==> config.mk <==
export PLATFORM = ihp-sg13g2
export DESIGN_NAME = serial_adder_ctrl
export DESIGN_NICKNAME = d
export VERILOG_FILES = /design/src/rtl/serial_adder_ctrl.sv
export SDC_FILE = /design/constraint.sdc
export NUM_CORES = 1
export LEC_CHECK = 0
export BUFFER_PORTS_ARGS = -buffer_cell sg13g2_buf_4
export CAP_MARGIN = 10
export CORE_UTILIZATION = 56
export DETAILED_ROUTE_END_ITERATION = 8
export GPL_TIMING_DRIVEN = 0
export PLACE_DENSITY = 0.84
export SYNTH_ARGS = -nofsm -noshare
export SYNTH_HDL_FRONTEND = slang
export SYNTH_SLANG_ARGS = --single-unit
==> constraint.sdc <==
create_clock -name clk_i -period 2.7 [get_ports clk_i]
set_input_delay 0.135 -clock clk_i [delete_from_list [all_inputs] [get_ports clk_i]]
set_output_delay 0.135 -clock clk_i [all_outputs]
set_load 0.05 [all_outputs]
==> src/rtl/serial_adder_ctrl.sv <==
// Purpose : bit-serial WIDTH-bit adder; operands are fed LSB-first through one full-adder cell.
// Latency : out_valid_o rises WIDTH edges after the accept edge; one operation per WIDTH+2 cycles at best.
// Backpr. : the result is held in DONE for as long as out_ready_i stays low; in_ready_o is high only in IDLE.
// Option  : define SERIAL_ADDER_SUB_EN to add the sub_i port (A - B by inverting B and forcing carry-in).

// Single-bit full-adder cell.
module fa (
  input  logic a_i,
  input  logic b_i,
  input  logic cin_i,
  output logic s_o,
  output logic Cout_o
);
  assign s_o    = a_i ^ b_i ^ cin_i;
  assign Cout_o = (a_i & b_i) | (cin_i & (a_i ^ b_i));
endmodule

module serial_adder_ctrl #(
  parameter int WIDTH = 8
) (
  input  logic             clk_i,
  input  logic             rst_i,
  input  logic             in_valid_i,
  output logic             in_ready_o,
  input  logic [WIDTH-1:0] a_i,
  input  logic [WIDTH-1:0] b_i,
  input  logic             cin_i,
`ifdef SERIAL_ADDER_SUB_EN
  input  logic             sub_i,
`endif
  output logic             out_valid_o,
  input  logic             out_ready_i,
  output logic [WIDTH-1:0] sum_o,
  output logic             cout_o,
  output logic             ovf_o,
  output logic             busy_o
);

  localparam int CW = (WIDTH > 1) ? $clog2(WIDTH) : 1;
  localparam logic [CW-1:0] LAST_BIT = CW'(WIDTH - 1);

  typedef enum logic [1:0] {IDLE, RUN, DONE} state_e;

  state_e           state_q, state_d;
  logic [WIDTH-1:0] a_q, a_d;
  logic [WIDTH-1:0] b_q, b_d;
  logic [WIDTH-1:0] sum_q, sum_d;
  logic [CW-1:0]    cnt_q, cnt_d;
  logic             carry_q, carry_d;
  logic             cout_q, cout_d;
  logic             ovf_q, ovf_d;
  logic             vld_q, vld_d;
  logic             busy_q, busy_d;

  logic             fa_s;
  logic             fa_c;
  logic [WIDTH-1:0] b_load;
  logic             cin_load;

  // Operand conditioning at load: subtraction is A + ~B + 1.
`ifdef SERIAL_ADDER_SUB_EN
  assign b_load   = sub_i ? ~b_i : b_i;
  assign cin_load = sub_i | cin_i;
`else
  assign b_load   = b_i;
  assign cin_load = cin_i;
`endif

  fa u_fa (
    .a_i    (a_q[0]),
    .b_i    (b_q[0]),
    .cin_i  (carry_q),
    .s_o    (fa_s),
    .Cout_o (fa_c)
  );

  assign in_ready_o  = (state_q == IDLE);
  assign out_valid_o = vld_q;
  assign busy_o      = busy_q;
  assign sum_o       = sum_q;
  assign cout_o      = cout_q;
  assign ovf_o       = ovf_q;

  // Next-state and datapath update for the IDLE/RUN/DONE sequence.
  always_comb begin
    state_d = state_q;
    a_d     = a_q;
    b_d     = b_q;
    sum_d   = sum_q;
    cnt_d   = cnt_q;
    carry_d = carry_q;
    cout_d  = cout_q;
    ovf_d   = ovf_q;
    vld_d   = vld_q;
    busy_d  = busy_q;
    unique case (state_q)
      IDLE: begin
        if (in_valid_i) begin
          a_d     = a_i;
          b_d     = b_load;
          carry_d = cin_load;
          cnt_d   = '0;
          sum_d   = '0;
          busy_d  = 1'b1;
          state_d = RUN;
        end
      end
      RUN: begin
        // Result bits enter at the MSB so the first bit ends up in bit 0.
        sum_d   = {fa_s, sum_q[WIDTH-1:1]};
        carry_d = fa_c;
        a_d     = a_q >> 1;
        b_d     = b_q >> 1;
        cnt_d   = cnt_q + CW'(1);
        if (cnt_q == LAST_BIT) begin
          // carry_q is the carry into the MSB while the last bit is processed.
          cnt_d   = '0;
          cout_d  = fa_c;
          ovf_d   = carry_q ^ fa_c;
          vld_d   = 1'b1;
          busy_d  = 1'b0;
          state_d = DONE;
        end
      end
      DONE: begin
        if (out_ready_i) begin
          vld_d   = 1'b0;
          state_d = IDLE;
        end
      end
      default: begin
        state_d = IDLE;
      end
    endcase
  end

  // State and datapath registers; reset discards any operation in flight.
  always_ff @(posedge clk_i or posedge rst_i) begin
    if (rst_i) begin
      state_q <= IDLE;
      a_q     <= '0;
      b_q     <= '0;
      sum_q   <= '0;
      cnt_q   <= '0;
      carry_q <= 1'b0;
      cout_q  <= 1'b0;
      ovf_q   <= 1'b0;
      vld_q   <= 1'b0;
      busy_q  <= 1'b0;
    end else begin
      state_q <= state_d;
      a_q     <= a_d;
      b_q     <= b_d;
      sum_q   <= sum_d;
      cnt_q   <= cnt_d;
      carry_q <= carry_d;
      cout_q  <= cout_d;
      ovf_q   <= ovf_d;
      vld_q   <= vld_d;
      busy_q  <= busy_d;
    end
  end

endmodule

### Word-level counts from Yosys, hierarchy flattened

Cells that the tools add are included.

* add/subtract/negate cells: 1
* multipliers: 0
* divide/modulo/power cells: 0
* $lt $le $gt $ge: 0
* equality and inequality tests: 6
* shift operators: 0
* multiplexer cells: 21
* bitwise gates (word level): 6
* reductions and logical operators: 8

Operators with widths (number)
* $pmux 8 s2: 3
* $mux 8: 3
* $reduce_and 3->1: 3
* $mux 2: 3
* $mux 3: 2
* $ne 2x2->1 const B: 3
* $pmux 1 s2: 3
* $pmux 2 s3: 1
* $pmux 3 s2: 1
* $mux 1: 5
* $reduce_and 2->1: 2
* $reduce_bool 2->1: 2
* $add 3x1->3 const B: 1
* $eq 3x3->1 const B: 1
* $xor 1x1->1: 3
* $and 1x1->1: 2
* $eq 2x1->1 const B: 1
* $eq 2x2->1 const B: 1
* $logic_not 2->1: 1
* $or 1x1->1: 1

* register bits after elaboration: 34
* bits in latches: 0
* RAM bits: 0
* memory bits (read-only): 0
* memories: 0

### Longest topological paths before layout

Gate-level depths: netlist (run 1).

* depth after elaboration: 4
* depth in mapped cells: 5

### Hierarchy

Synthesis (run 1) repeated with hierarchy kept, for this count alone.

* cells, all modules: 136
* area, all modules: 3024.5 um^2

By module, submodules not included
* serial_adder_ctrl: times used 1, cells each 131, area an instance 2971.9 um^2, sequential area each 1665.6 um^2
* fa: times used 1, cells each 5, area an instance 52.6 um^2, sequential area each 0.0 um^2

### Worst setup path after synthesis (run 1)

OpenSTA, ideal clock, no wires.

* kind: reg2reg
* from: reg state_q[1]
* to: reg a_q[7]
* library setup time: 0.129 ns
* data arrival time: 0.813 ns
* path slack: 1.759 ns
* stages on the path, launching flop included: 4
* path buffers: 0
* clock period less this slack: 0.941 ns
* cell sequence: dfrbpq_1 > nor2_1 > nand3_1 > o21ai_1

* word-level cells in the longest chain between the ends: 3
* elaborated cells between the ends (all ways): 6
* those cells by class: eq/ne (2); mux (1); reduce/logical (3)

Ends and longest elaborated chain
* start, declared: line 44 `state_e state_q, state_d;`
* start signal, assigned: line 151 `state_q <= state_d;`
* $logic_not 2->1 (*)
* via in_ready_o: line 24 `output logic in_ready_o,`
* $ne 2x2->1 (no line) / $reduce_bool 2->1 (equally long branches)
* $reduce_and 2->1 (no line)
* end signal, assigned: line 141 `a_q <= '0;`
* end signal, assigned: line 152 `a_q <= a_d;`
* end, declared: line 45 `logic [WIDTH-1:0] a_q, a_d;`

Mark *: on every way through the listed nets, which the timed path passes. The rest lies on a longest branch.
A chain may end at the register's enable or synchronous reset.

### Worst setup path after layout (run 1)

* from: reg state_q[1]
* to: reg sum_q[7], in the netlist sum_o[7]

* word-level cells in the longest chain between the ends: 3
* elaborated cells between the ends (all ways): 6
* those cells by class: eq/ne (2); mux (1); reduce/logical (3)

Ends and longest elaborated chain
* $eq 2x1->1 / $logic_not 2->1 (equally long branches): line 96 `unique case (state_q)`
* $reduce_bool 2->1 (no line) / $ne 2x2->1 (equally long branches)
* $reduce_and 2->1 (no line)
* end signal, assigned: line 154 `sum_q <= sum_d;`
* end, declared: line 47 `logic [WIDTH-1:0] sum_q, sum_d;`

Parallel ways exist; a longest one is shown, timed or not.

==> run_results.csv, run 1 <==
group,metric,value,unit
final_layout,design_area,0.00370,mm²
routing,routedWlPerCell,25.9,µm
sta,worst_slew_pin_slew,0.233,ns
run,maxCapViolCount,0,
worst_setup_path,critPathKind,"flip-flop to flip-flop",
yosys,ys.flop_type,"dfrbpq_1",
power_and_ir_drop,switching_share,28.4,%
worst_hold_path,hold_depth,3,
die,ioPinCount,34,
die,die_h,108,µm
clock_tree,htree_num_levels,3,
sta,setup_violations,0,
yosys,synth_seq_cells,34,
sta,fmax,0.736,GHz
worst_hold_path,hold_end,"a_q[7]$_DFFE_PP0P_",
routing,drt_iter0_drc,73,
worst_setup_path,r2r-start,"state_q[1]$_DFFE_PP0P_",
clock_tree,post-cts-setup-buffers,0,
power_and_ir_drop,leakagePower,108,nW
global_route,grt_pass1_wl,8120,µm
sta,finalSetupTns,0,ns
global_route,grt_use_total,6.67,%
clock_tree,cts-resized-gates,0,
power_and_ir_drop,p_switching,0.593,mW
worst_setup_path,startpoint_type,"flip-flop",
worst_hold_path,hp-start,"a_i[7]",
die,die_area,0.0117,mm²
final_layout,antennaDiodeCount,0,
clock_tree,cts_max_path_buffers,2,
power_and_ir_drop,p_clk_share,11.9,%
routing,vias_per_cell,5.93,
worst_setup_path,arrival,1.45,ns
worst_setup_path,cp-end-kind,"flip-flop",
routing,routed_wl,5050,µm
sta,finalCritPeriodShare,50.3,%
global_route,antenna_found_initial,0,
routing,antenna_left,0,
sta,drv_slew,0,
yosys,syn_inst,137,
yosys,synth_top_area_share,55.8,%
global_route,overflow,0,
sta,hold_violations,0,
sta,slew-limit-headroom,90.7,%
sta,drv_fanout,0,
global_route,grt_pass1_vias,1256,
yosys,yosys.area.top_type,"dfrbpq_1",
sta,rsz0062_at_grt,"no",
placed_design,dpl.hpwl,3960,µm
power_and_ir_drop,power_frac_seq,51.7,%
yosys,synthTopCellsByCount,"34 x dfrbpq_1, 29 x mux2_1, 15 x o21ai_1",
worst_setup_path,worstPathRequired,2.79,ns
routing,drt_first_pass_iters,5,
yosys,syn-cell-area,0.00298,mm²
clock_tree,clock_latency,0.22,ns
yosys,syn-mean-instance-area,21.8,µm²
die,start_util,60.5,%
clock_tree,cts_root_buf,"buf_4",
routing,drcViolationCount,0,
worst_setup_path,rrSetupSlack,1.34,ns
yosys,synth.top_cells.by_area,"dfrbpq_1 56%, mux2_1 18%, o21ai_1 4.6%, buf_16 3.0%, nand3_1 3.0%",
yosys,synth.distinct_cells,28,
die,taps,0,
yosys,yosysSeqAreaShare,55.8,%
placed_design,io_buffer_count,33,
placed_design,dpl_cell_area,0.00353,mm²
final_layout,syn_to_final_growth,24.0,%
worst_setup_path,r2r_end,"sum_o[7]$_DFFE_PP0P_",
sta,period_minus_slack,1.36,ns
clock_tree,cts_sinks,34,
die,fp.dieW,108,µm
sta,skew,0.00399,ns
worst_hold_path,holdCritPathClass,"primary input to flip-flop",
die,coreArea,0.00493,mm²
clock_tree,cts_buffers,9,
worst_setup_path,crit_fanout,8,
final_layout,drive_above_1_share,28.2,%
final_layout,nets,212,
global_route,grt_max_degree,9,
placed_design,gp_congestion,0.531,
routing,num_vias,1157,
worst_setup_path,r2r_cells,7,
power_and_ir_drop,peakVddDrop,5.60,mV
clock_tree,cts_hold_buf,0,
outcome,status,"completed",
yosys,syn_nets,158,
clock_tree,clk_pin_slew,0.04,ns
die,fp-row-count,18,
power_and_ir_drop,power.total,2.09,mW
power_and_ir_drop,power.internal,1.49,mW
power_and_ir_drop,powerDensity,564,mW/mm²
yosys,synth_warnings,1,
clock_tree,cts_tree,"done",
power_and_ir_drop,comb_power_share,36.5,%
yosys,synth_most_common_cell,"dfrbpq_1",
critical path, cell delays in order, from the launching register on:
cell and delay, ns:
dfrbpq_1 0.26, nand2b_1 0.12, buf_4 0.11, buf_1 0.21
buf_2 0.16, buf_1 0.18, nand3_1 0.13, o21ai_1 0.06
worst max-delay path by stage:
stage,endpoint,slack (ns),start
final,sum_o[7]$_DFFE_PP0P_,1.34,state_q[1]$_DFFE_PP0P_
after global routing,sum_o[7]$_DFFE_PP0P_,1.26,state_q[1]$_DFFE_PP0P_
after CTS,sum_o[7]$_DFFE_PP0P_,1.34,state_q[1]$_DFFE_PP0P_
after detailed placement,sum_o[7]$_DFFE_PP0P_,1.36,state_q[1]$_DFFE_PP0P_
after global placement,out_valid_o$_DFFE_PP0P_,1.51,rst_i
after floorplan,a_q[7]$_DFFE_PP0P_,1.76,state_q[1]$_DFFE_PP0P_
layout by cell type (no fill, tap or decap), types with 4 or more instances in the layout:
cell,instances
o21ai_1,15
mux2_2,4
inv_1,16
nand3_1,10
buf_1,11
buf_4,43
nand2_1,5
mux2_1,29
nor2_1,4
dfrbpq_1,34
cell families after synthesis:
logic type      synth area share, %
compound gates                 5.96
flops                          55.8
xor+xnor                      0.973
simple gates                   9.91
buf+inv                        7.00
mux                            20.3
metrics by stage:
stage                     std cells  utilization, %  hold WS, ns  setup WS [ns]
after detailed placement        180            71.7        0.292           1.36
after CTS                       195            75.0       0.0778           1.34
after global routing            195            75.0       0.0738           1.26
after global placement          170            70.2        0.292           1.51
after floorplan                 137               -        0.231           1.76
final                           195            75.0       0.0854           1.34
area by class of cell:
type / instances / area [µm²]
fill: 202 / 1230
multi-input combinational: 86 / 1110
inverter: 10 / 54.4
clock inverter: 6 / 32.7
sequential: 34 / 1670
buffer: 7 / 154
clock buffer: 9 / 131
timing repair buffer: 43 / 552
sequential cells by signal (all words and copies together), names as in the netlist:
name,flops
a_q,8
b_q,8
busy_o,1
carry_q,1
cnt_q,3
cout_o,1
out_valid_o,1
ovf_o,1
state_q,2
sum_o,8
power groups by stage:
stage                     Combinational [mW]  Clock [mW]  Sequential [mW]
after floorplan                        0.434           0             1.18
after global placement                 0.719           0             1.08
after detailed placement               0.760           0             1.09
after CTS                              0.767       0.253             1.08
after global routing                   0.817       0.274             1.10
final                                  0.761       0.247             1.08
layer usage:
layer,GRT usage [%],routed length [µm],vias to the layer above
Metal3,10.6,2290,14
Metal4,0,65,0
Metal1,-,-,614
Metal2,16.8,2700,529
Metal5,0,0,-
Note: power is estimated with default switching activity, not from simulation.
==> run 2, diff against run 1 <==
CORE_UTILIZATION = 49   (was 56)
PLACE_DENSITY = 0.78   (was 0.84)
clock period = 1.15 ns   (was 2.7 ns; I/O delays follow)
==> run_results.csv, run 2 (synthesis gave the netlist of run 1 again) <==
group,metric,value,unit
outcome,status,"completed",
global_route,overflow,0,
sta,drv_slew,0,
clock_tree,clock_latency,0.22,ns
worst_setup_path,startpoint_type,"flip-flop",
final_layout,stdcell_count,196,
sta,hold_violations,0,
clock_tree,cts_buffers,9,
clock_tree,cts_tree,"done",
sta,fin_ws,0.0681,ns
sta,slew-limit-headroom,90.3,%
clock_tree,clk_pin_slew,0.04,ns
global_route,grt_pass1_vias,1308,
power_and_ir_drop,power.total,4.91,mW
worst_hold_path,holdCritPathClass,"primary input to flip-flop",
final_layout,final_common_cell,"buf_4",
die,die_area,0.0128,mm²
die,die_h,113,µm
worst_setup_path,critPathKind,"flip-flop to flip-flop",
die,start_util,50.7,%
worst_setup_path,max_stage_delay,0.23,ns
die,fp.dieW,113,µm
clock_tree,cts_sinks,34,
global_route,grt_max_degree,9,
worst_setup_path,cp-end-kind,"flip-flop",
final_layout,syn_to_final_growth,25.0,%
global_route,grt_use_total,5.83,%
sta,worst_slew_pin_slew,0.244,ns
final_layout,antennaDiodeCount,0,
run,maxCapViolCount,0,
placed_design,dpl.hpwl,3890,µm
worst_setup_path,crit_slowest_cell,"dfrbpq_2",
placed_design,dp_cells,180,
routing,top_layer,"Metal4",
routing,drt_iter0_drc,47,
final_layout,nets,213,
power_and_ir_drop,peakVddDrop,6.04,mV
sta,fmax,0.924,GHz
die,fp-row-count,20,
clock_tree,cts_max_path_buffers,2,
final_layout,drive_above_1_share,30.6,%
clock_tree,htree_num_levels,3,
sta,period_minus_slack,1.08,ns
routing,num_vias,1149,
power_and_ir_drop,leakagePower,164,nW
routing,routedWlPerCell,25.6,µm
die,taps,0,
routing,antenna_left,0,
global_route,grt_pass1_wl,8010,µm
clock_tree,cts_root_buf,"buf_4",
final_layout,layout_common_cells,"44 x buf_4, 33 x dfrbpq_1, 29 x mux2_1",
placed_design,detailedPlace.worstSlack,-0.161,ns
routing,wl_metal3,2390,µm
worst_setup_path,worstPathRequired,1.26,ns
final_layout,fin_util,63.4,%
sta,setup_violations,0,
routing,metal4_length,60,µm
routing,vias_per_cell,5.86,
sta,skew,0.00336,ns
die,coreArea,0.00588,mm²
routing,drt_first_pass_iters,4,
routing,drcViolationCount,0,
sta,rsz0062_at_grt,"no",
placed_design,gp_congestion,0.498,
worst_setup_path,crit_fanout,8,
worst_setup_path,arrival,1.19,ns
routing,routed_wl,5010,µm
power_and_ir_drop,powerDensity,1320,mW/mm²
die,ioPinCount,34,
placed_design,io_buffer_count,33,
sta,finalCritPeriodShare,94.1,%
worst_setup_path,cp_cell_sequence,"nand2b_2 > buf_8 > buf_16 > buf_2 > mux2_1 > mux2_1",
global_route,antenna_found_initial,0,
sta,drv_fanout,0,
worst_setup_path,crit_top_cell,"mux2_1",
routing,drt-metal2-wl,2560,µm
[run 2: power breakdown]
group	internal [mW]	switching (mW)	total, mW
sequential	2.30	0.231	2.53
combinational	0.931	0.865	1.80
clock	0.302	0.283	0.585
[run 2: path summary, 6_finish.rpt]
path / depth (start not counted) / end / from / slack, ns
setup reg to reg: 6 / carry_q$_DFFE_PP0P_ / state_q[1]$_DFFE_PP0P_ / 0.07
hold / removal: 3 / a_q[7]$_DFFE_PP0P_ / a_i[7] / 0.02
max in group asynchronous: 5 / b_q[0]$_DFFE_PP0P_ / rst_i / 0.33
hold reg to reg: 2 / a_q[7]$_DFFE_PP0P_ / a_q[7]$_DFFE_PP0P_ / 0.30
min in group asynchronous: 3 / sum_o[6]$_DFFE_PP0P_ / rst_i / 0.24
setup / recovery: 6 / carry_q$_DFFE_PP0P_ / state_q[1]$_DFFE_PP0P_ / 0.07
[run 2: cell type report]
cell class / instances / area, µm²
plain buffers: 7 / 154
fillers: 286 / 2150
clock inverters: 6 / 32.7
clock buffers: 9 / 131
repair buffers: 44 / 581
inverters: 10 / 54.4
flip-flops and latches: 34 / 1670
multi-input cells: 86 / 1110
[run 2: timing repair]
item	in CTS	in global routing
setup endpoints to repair	17	6
hold buffers	0	1
gates resized for setup	4	2
setup buffers	0	0
hold endpoints to repair	0	1
[run 2: stage by stage]
stage	TNS, ns	hold slack (ns)	cell area (µm²)
after floorplan	0	0.153	2980
after CTS	0	0.00911	3710
after global routing	0	0.00287	3730
final	0	0.0211	3730
after global placement	0	0.239	3460
after detailed placement	-1.23	0.246	3530
[run 2: per-layer routing]
layer / GRT usage [%] / vias to the layer above
Metal5: 0 / -
Metal4: 0 / 0
Metal3: 10.0 / 9
Metal2: 13.7 / 523
Metal1: - / 617
[run 2: worst max-delay path: cells and delay by family (launching register included)]
kind,cells,cell delay (ns)
muxes,2,0.32
buffers and inverters,3,0.30
DFF,1,0.23
and+or+nand+nor,1,0.11
==> run 3, diff against run 2 <==
ABC_AREA = 1   (was not set)
PLACE_DENSITY = 0.79   (was 0.78)
==> run_results.csv, run 3 <==
group,metric,value,unit
yosys,syn_nets,196,
clock_tree,cts_tree,"done",
die,start_util,52.2,%
worst_hold_path,hold_depth,3,
sta,drv_fanout,0,
routing,metal4_length,106,µm
sta,setup_violations,0,
global_route,overflow,0,
worst_setup_path,worstPathRequired,1.24,ns
worst_hold_path,hold_end,"b_q[7]$_DFFE_PP0P_",
global_route,grt_max_degree,9,
worst_setup_path,rrSetupSlack,0.10,ns
power_and_ir_drop,power.total,4.80,mW
placed_design,io_buffer_count,33,
routing,drcViolationCount,0,
worst_setup_path,r2r-start,"state_q[1]$_DFFE_PP0P_",
die,die_area,0.0124,mm²
global_route,grt_pass1_wl,8630,µm
die,ioPinCount,34,
clock_tree,cts_max_path_buffers,2,
yosys,syn_inst,175,
sta,drv_slew,0,
final_layout,design_area,0.00363,mm²
clock_tree,cts_root_buf,"buf_4",
clock_tree,clock_latency,0.22,ns
die,coreArea,0.00545,mm²
sta,period_minus_slack,1.05,ns
routing,vias_per_cell,5.65,
final_layout,antennaDiodeCount,0,
sta,fin_ws,0.104,ns
worst_hold_path,hp-start,"b_i[7]",
yosys,synth.distinct_cells,17,
sta,worst_slew_pin_slew,0.228,ns
global_route,antenna_found_initial,0,
placed_design,dpl_cell_area,0.00341,mm²
clock_tree,cts_sinks,34,
die,taps,0,
routing,top_layer,"Metal4",
sta,skew,0.00586,ns
global_route,grt_use_total,6.48,%
sta,worst_hold_slack,0.0105,ns
worst_setup_path,r2r_cells,9,
worst_setup_path,critPathKind,"flip-flop to flip-flop",
yosys,ys.flop_type,"dfrbpq_1",
placed_design,dpl.hpwl,4090,µm
clock_tree,clk_pin_slew,0.04,ns
worst_setup_path,r2r_end,"a_q[5]$_DFFE_PP0P_",
routing,wl_metal3,2350,µm
worst_setup_path,cp-end-kind,"flip-flop",
yosys,synth_top_area_share,58.6,%
routing,routedWlPerCell,22.4,µm
final_layout,nets,256,
sta,fmax,0.956,GHz
routing,drt_first_pass_iters,4,
sta,hold_violations,0,
routing,antenna_left,0,
global_route,grt_pass1_vias,1379,
routing,routed_wl,5360,µm
clock_tree,cts_buffers,9,
final_layout,drive_above_1_share,25.1,%
placed_design,detailedPlace.worstSlack,-0.0825,ns
clock_tree,htree_num_levels,3,
outcome,status,"completed",
yosys,synth_seq_cells,34,
yosys,synth_warnings,1,
sta,finalCritPeriodShare,90.9,%
final_layout,nFillCells,275,
routing,drt_iter0_drc,113,
power_and_ir_drop,peakVddDrop,10.4,mV
sta,slew-limit-headroom,90.9,%
final_layout,syn_to_final_growth,27.7,%
final_layout,final_common_cell,"buf_4",
worst_setup_path,crit_fanout,8,
sta,rsz0062_at_grt,"no",
yosys,syn-mean-instance-area,16.2,µm²
yosys,synth.top_cells.by_area,"dfrbpq_1 59%, nand2_1 9.5%, o21ai_1 9.3%, a21oi_1 5.7%, nor2_1 4.6%",
worst_setup_path,arrival,1.14,ns
yosys,yosys.area.top_type,"dfrbpq_1",
worst_hold_path,holdCritPathClass,"primary input to flip-flop",
run,maxCapViolCount,0,
die,die_h,111,µm
yosys,syn-cell-area,0.00284,mm²
power_and_ir_drop,powerDensity,1320,mW/mm²
placed_design,gp_congestion,0.503,
final_layout,layout_common_cells,"43 x buf_4, 37 x nand2_1, 34 x dfrbpq_1",
routing,drt-metal2-wl,2910,µm
routing,num_vias,1351,
die,fp-row-count,19,
yosys,yosysSeqAreaShare,58.6,%
die,fp.dieW,111,µm
power_and_ir_drop,leakagePower,138,nW
worst_setup_path,startpoint_type,"flip-flop",
yosys,synthTopCellsByCount,"37 x nand2_1, 34 x dfrbpq_1, 29 x o21ai_1",
yosys,synth_most_common_cell,"nand2_1",
run 3: cell families after synthesis:
| family | count (synthesis) | synth area share (%) |
|---|---|---|
| DFF | 34 | 58.6 |
| buffers and inverters | 27 | 7.85 |
| and+or+nand+nor | 66 | 18.1 |
| AOI/OAI and AO/OA | 48 | 15.5 |
run 3: per-layer routing:
metal	vias to the layer above	track usage [%]
Metal5	-	0
Metal4	0	0.156
Metal3	17	9.70
Metal2	620	17.0
Metal1	714	-
run 3: stage by stage:
stage / setup TNS [ns] / utilization, % / cells
finish: 0 / 66.6 / 239
global route: 0 / 66.6 / 239
CTS: 0 / 66.0 / 236
detailed placement: -0.933 / 62.6 / 220
global placement: 0 / 61.0 / 208
floorplan: 0 / - / 175
run 3: worst max-delay path by stage:
| stage | startpoint | slack [ns] | cells past startpoint | end |
|---|---|---|---|---|
| floorplan | rst_i | 0.30 | 1 | a_q[0]$_DFFE_PP0P_ |
| CTS | state_q[1]$_DFFE_PP0P_ | 0.02 | 9 | a_q[5]$_DFFE_PP0P_ |
| global placement | rst_i | 0.04 | 2 | out_valid_o$_DFFE_PP0P_ |
| finish | state_q[1]$_DFFE_PP0P_ | 0.10 | 9 | a_q[5]$_DFFE_PP0P_ |
| detailed placement | state_q[1]$_DFFE_PP0P_ | -0.08 | 9 | a_q[5]$_DFFE_PP0P_ |
| global route | state_q[1]$_DFFE_PP0P_ | 0.03 | 9 | b_q[2]$_DFFE_PP0P_ |
run 3: worst max-delay path: stages (launching register included):
cell	delay [ns]
dfrbpq_1	0.22
inv_4	0.05
nand2_2	0.07
buf_8	0.09
buf_4	0.10
inv_4	0.05
buf_8	0.07
buf_2	0.11
nand2_1	0.07
a21oi_1	0.09
run 3: where the power goes:
group | switching, mW | internal, mW
combinational | 1.00 | 0.679
clock | 0.284 | 0.302
sequential | 0.209 | 2.32
run 3: final cells by class:
type,count,area [µm²],area share [%]
flip-flops and latches,34,1670,45.9
inverters,20,120,3.30
multi-input cells,114,953,26.3
repair buffers,49,619,17.1
clock buffers,9,131,3.60
plain buffers,7,107,2.95
clock inverters,6,32.7,0.900
run 3: what timing repair did:
action,CTS,global route
endpoints found under the hold margin,1,0
endpoints found under the setup margin,18,19
hold buffers,1,0
cloned,0,0
pin swaps,0,1
resized for setup,3,3
setup buffers,0,3
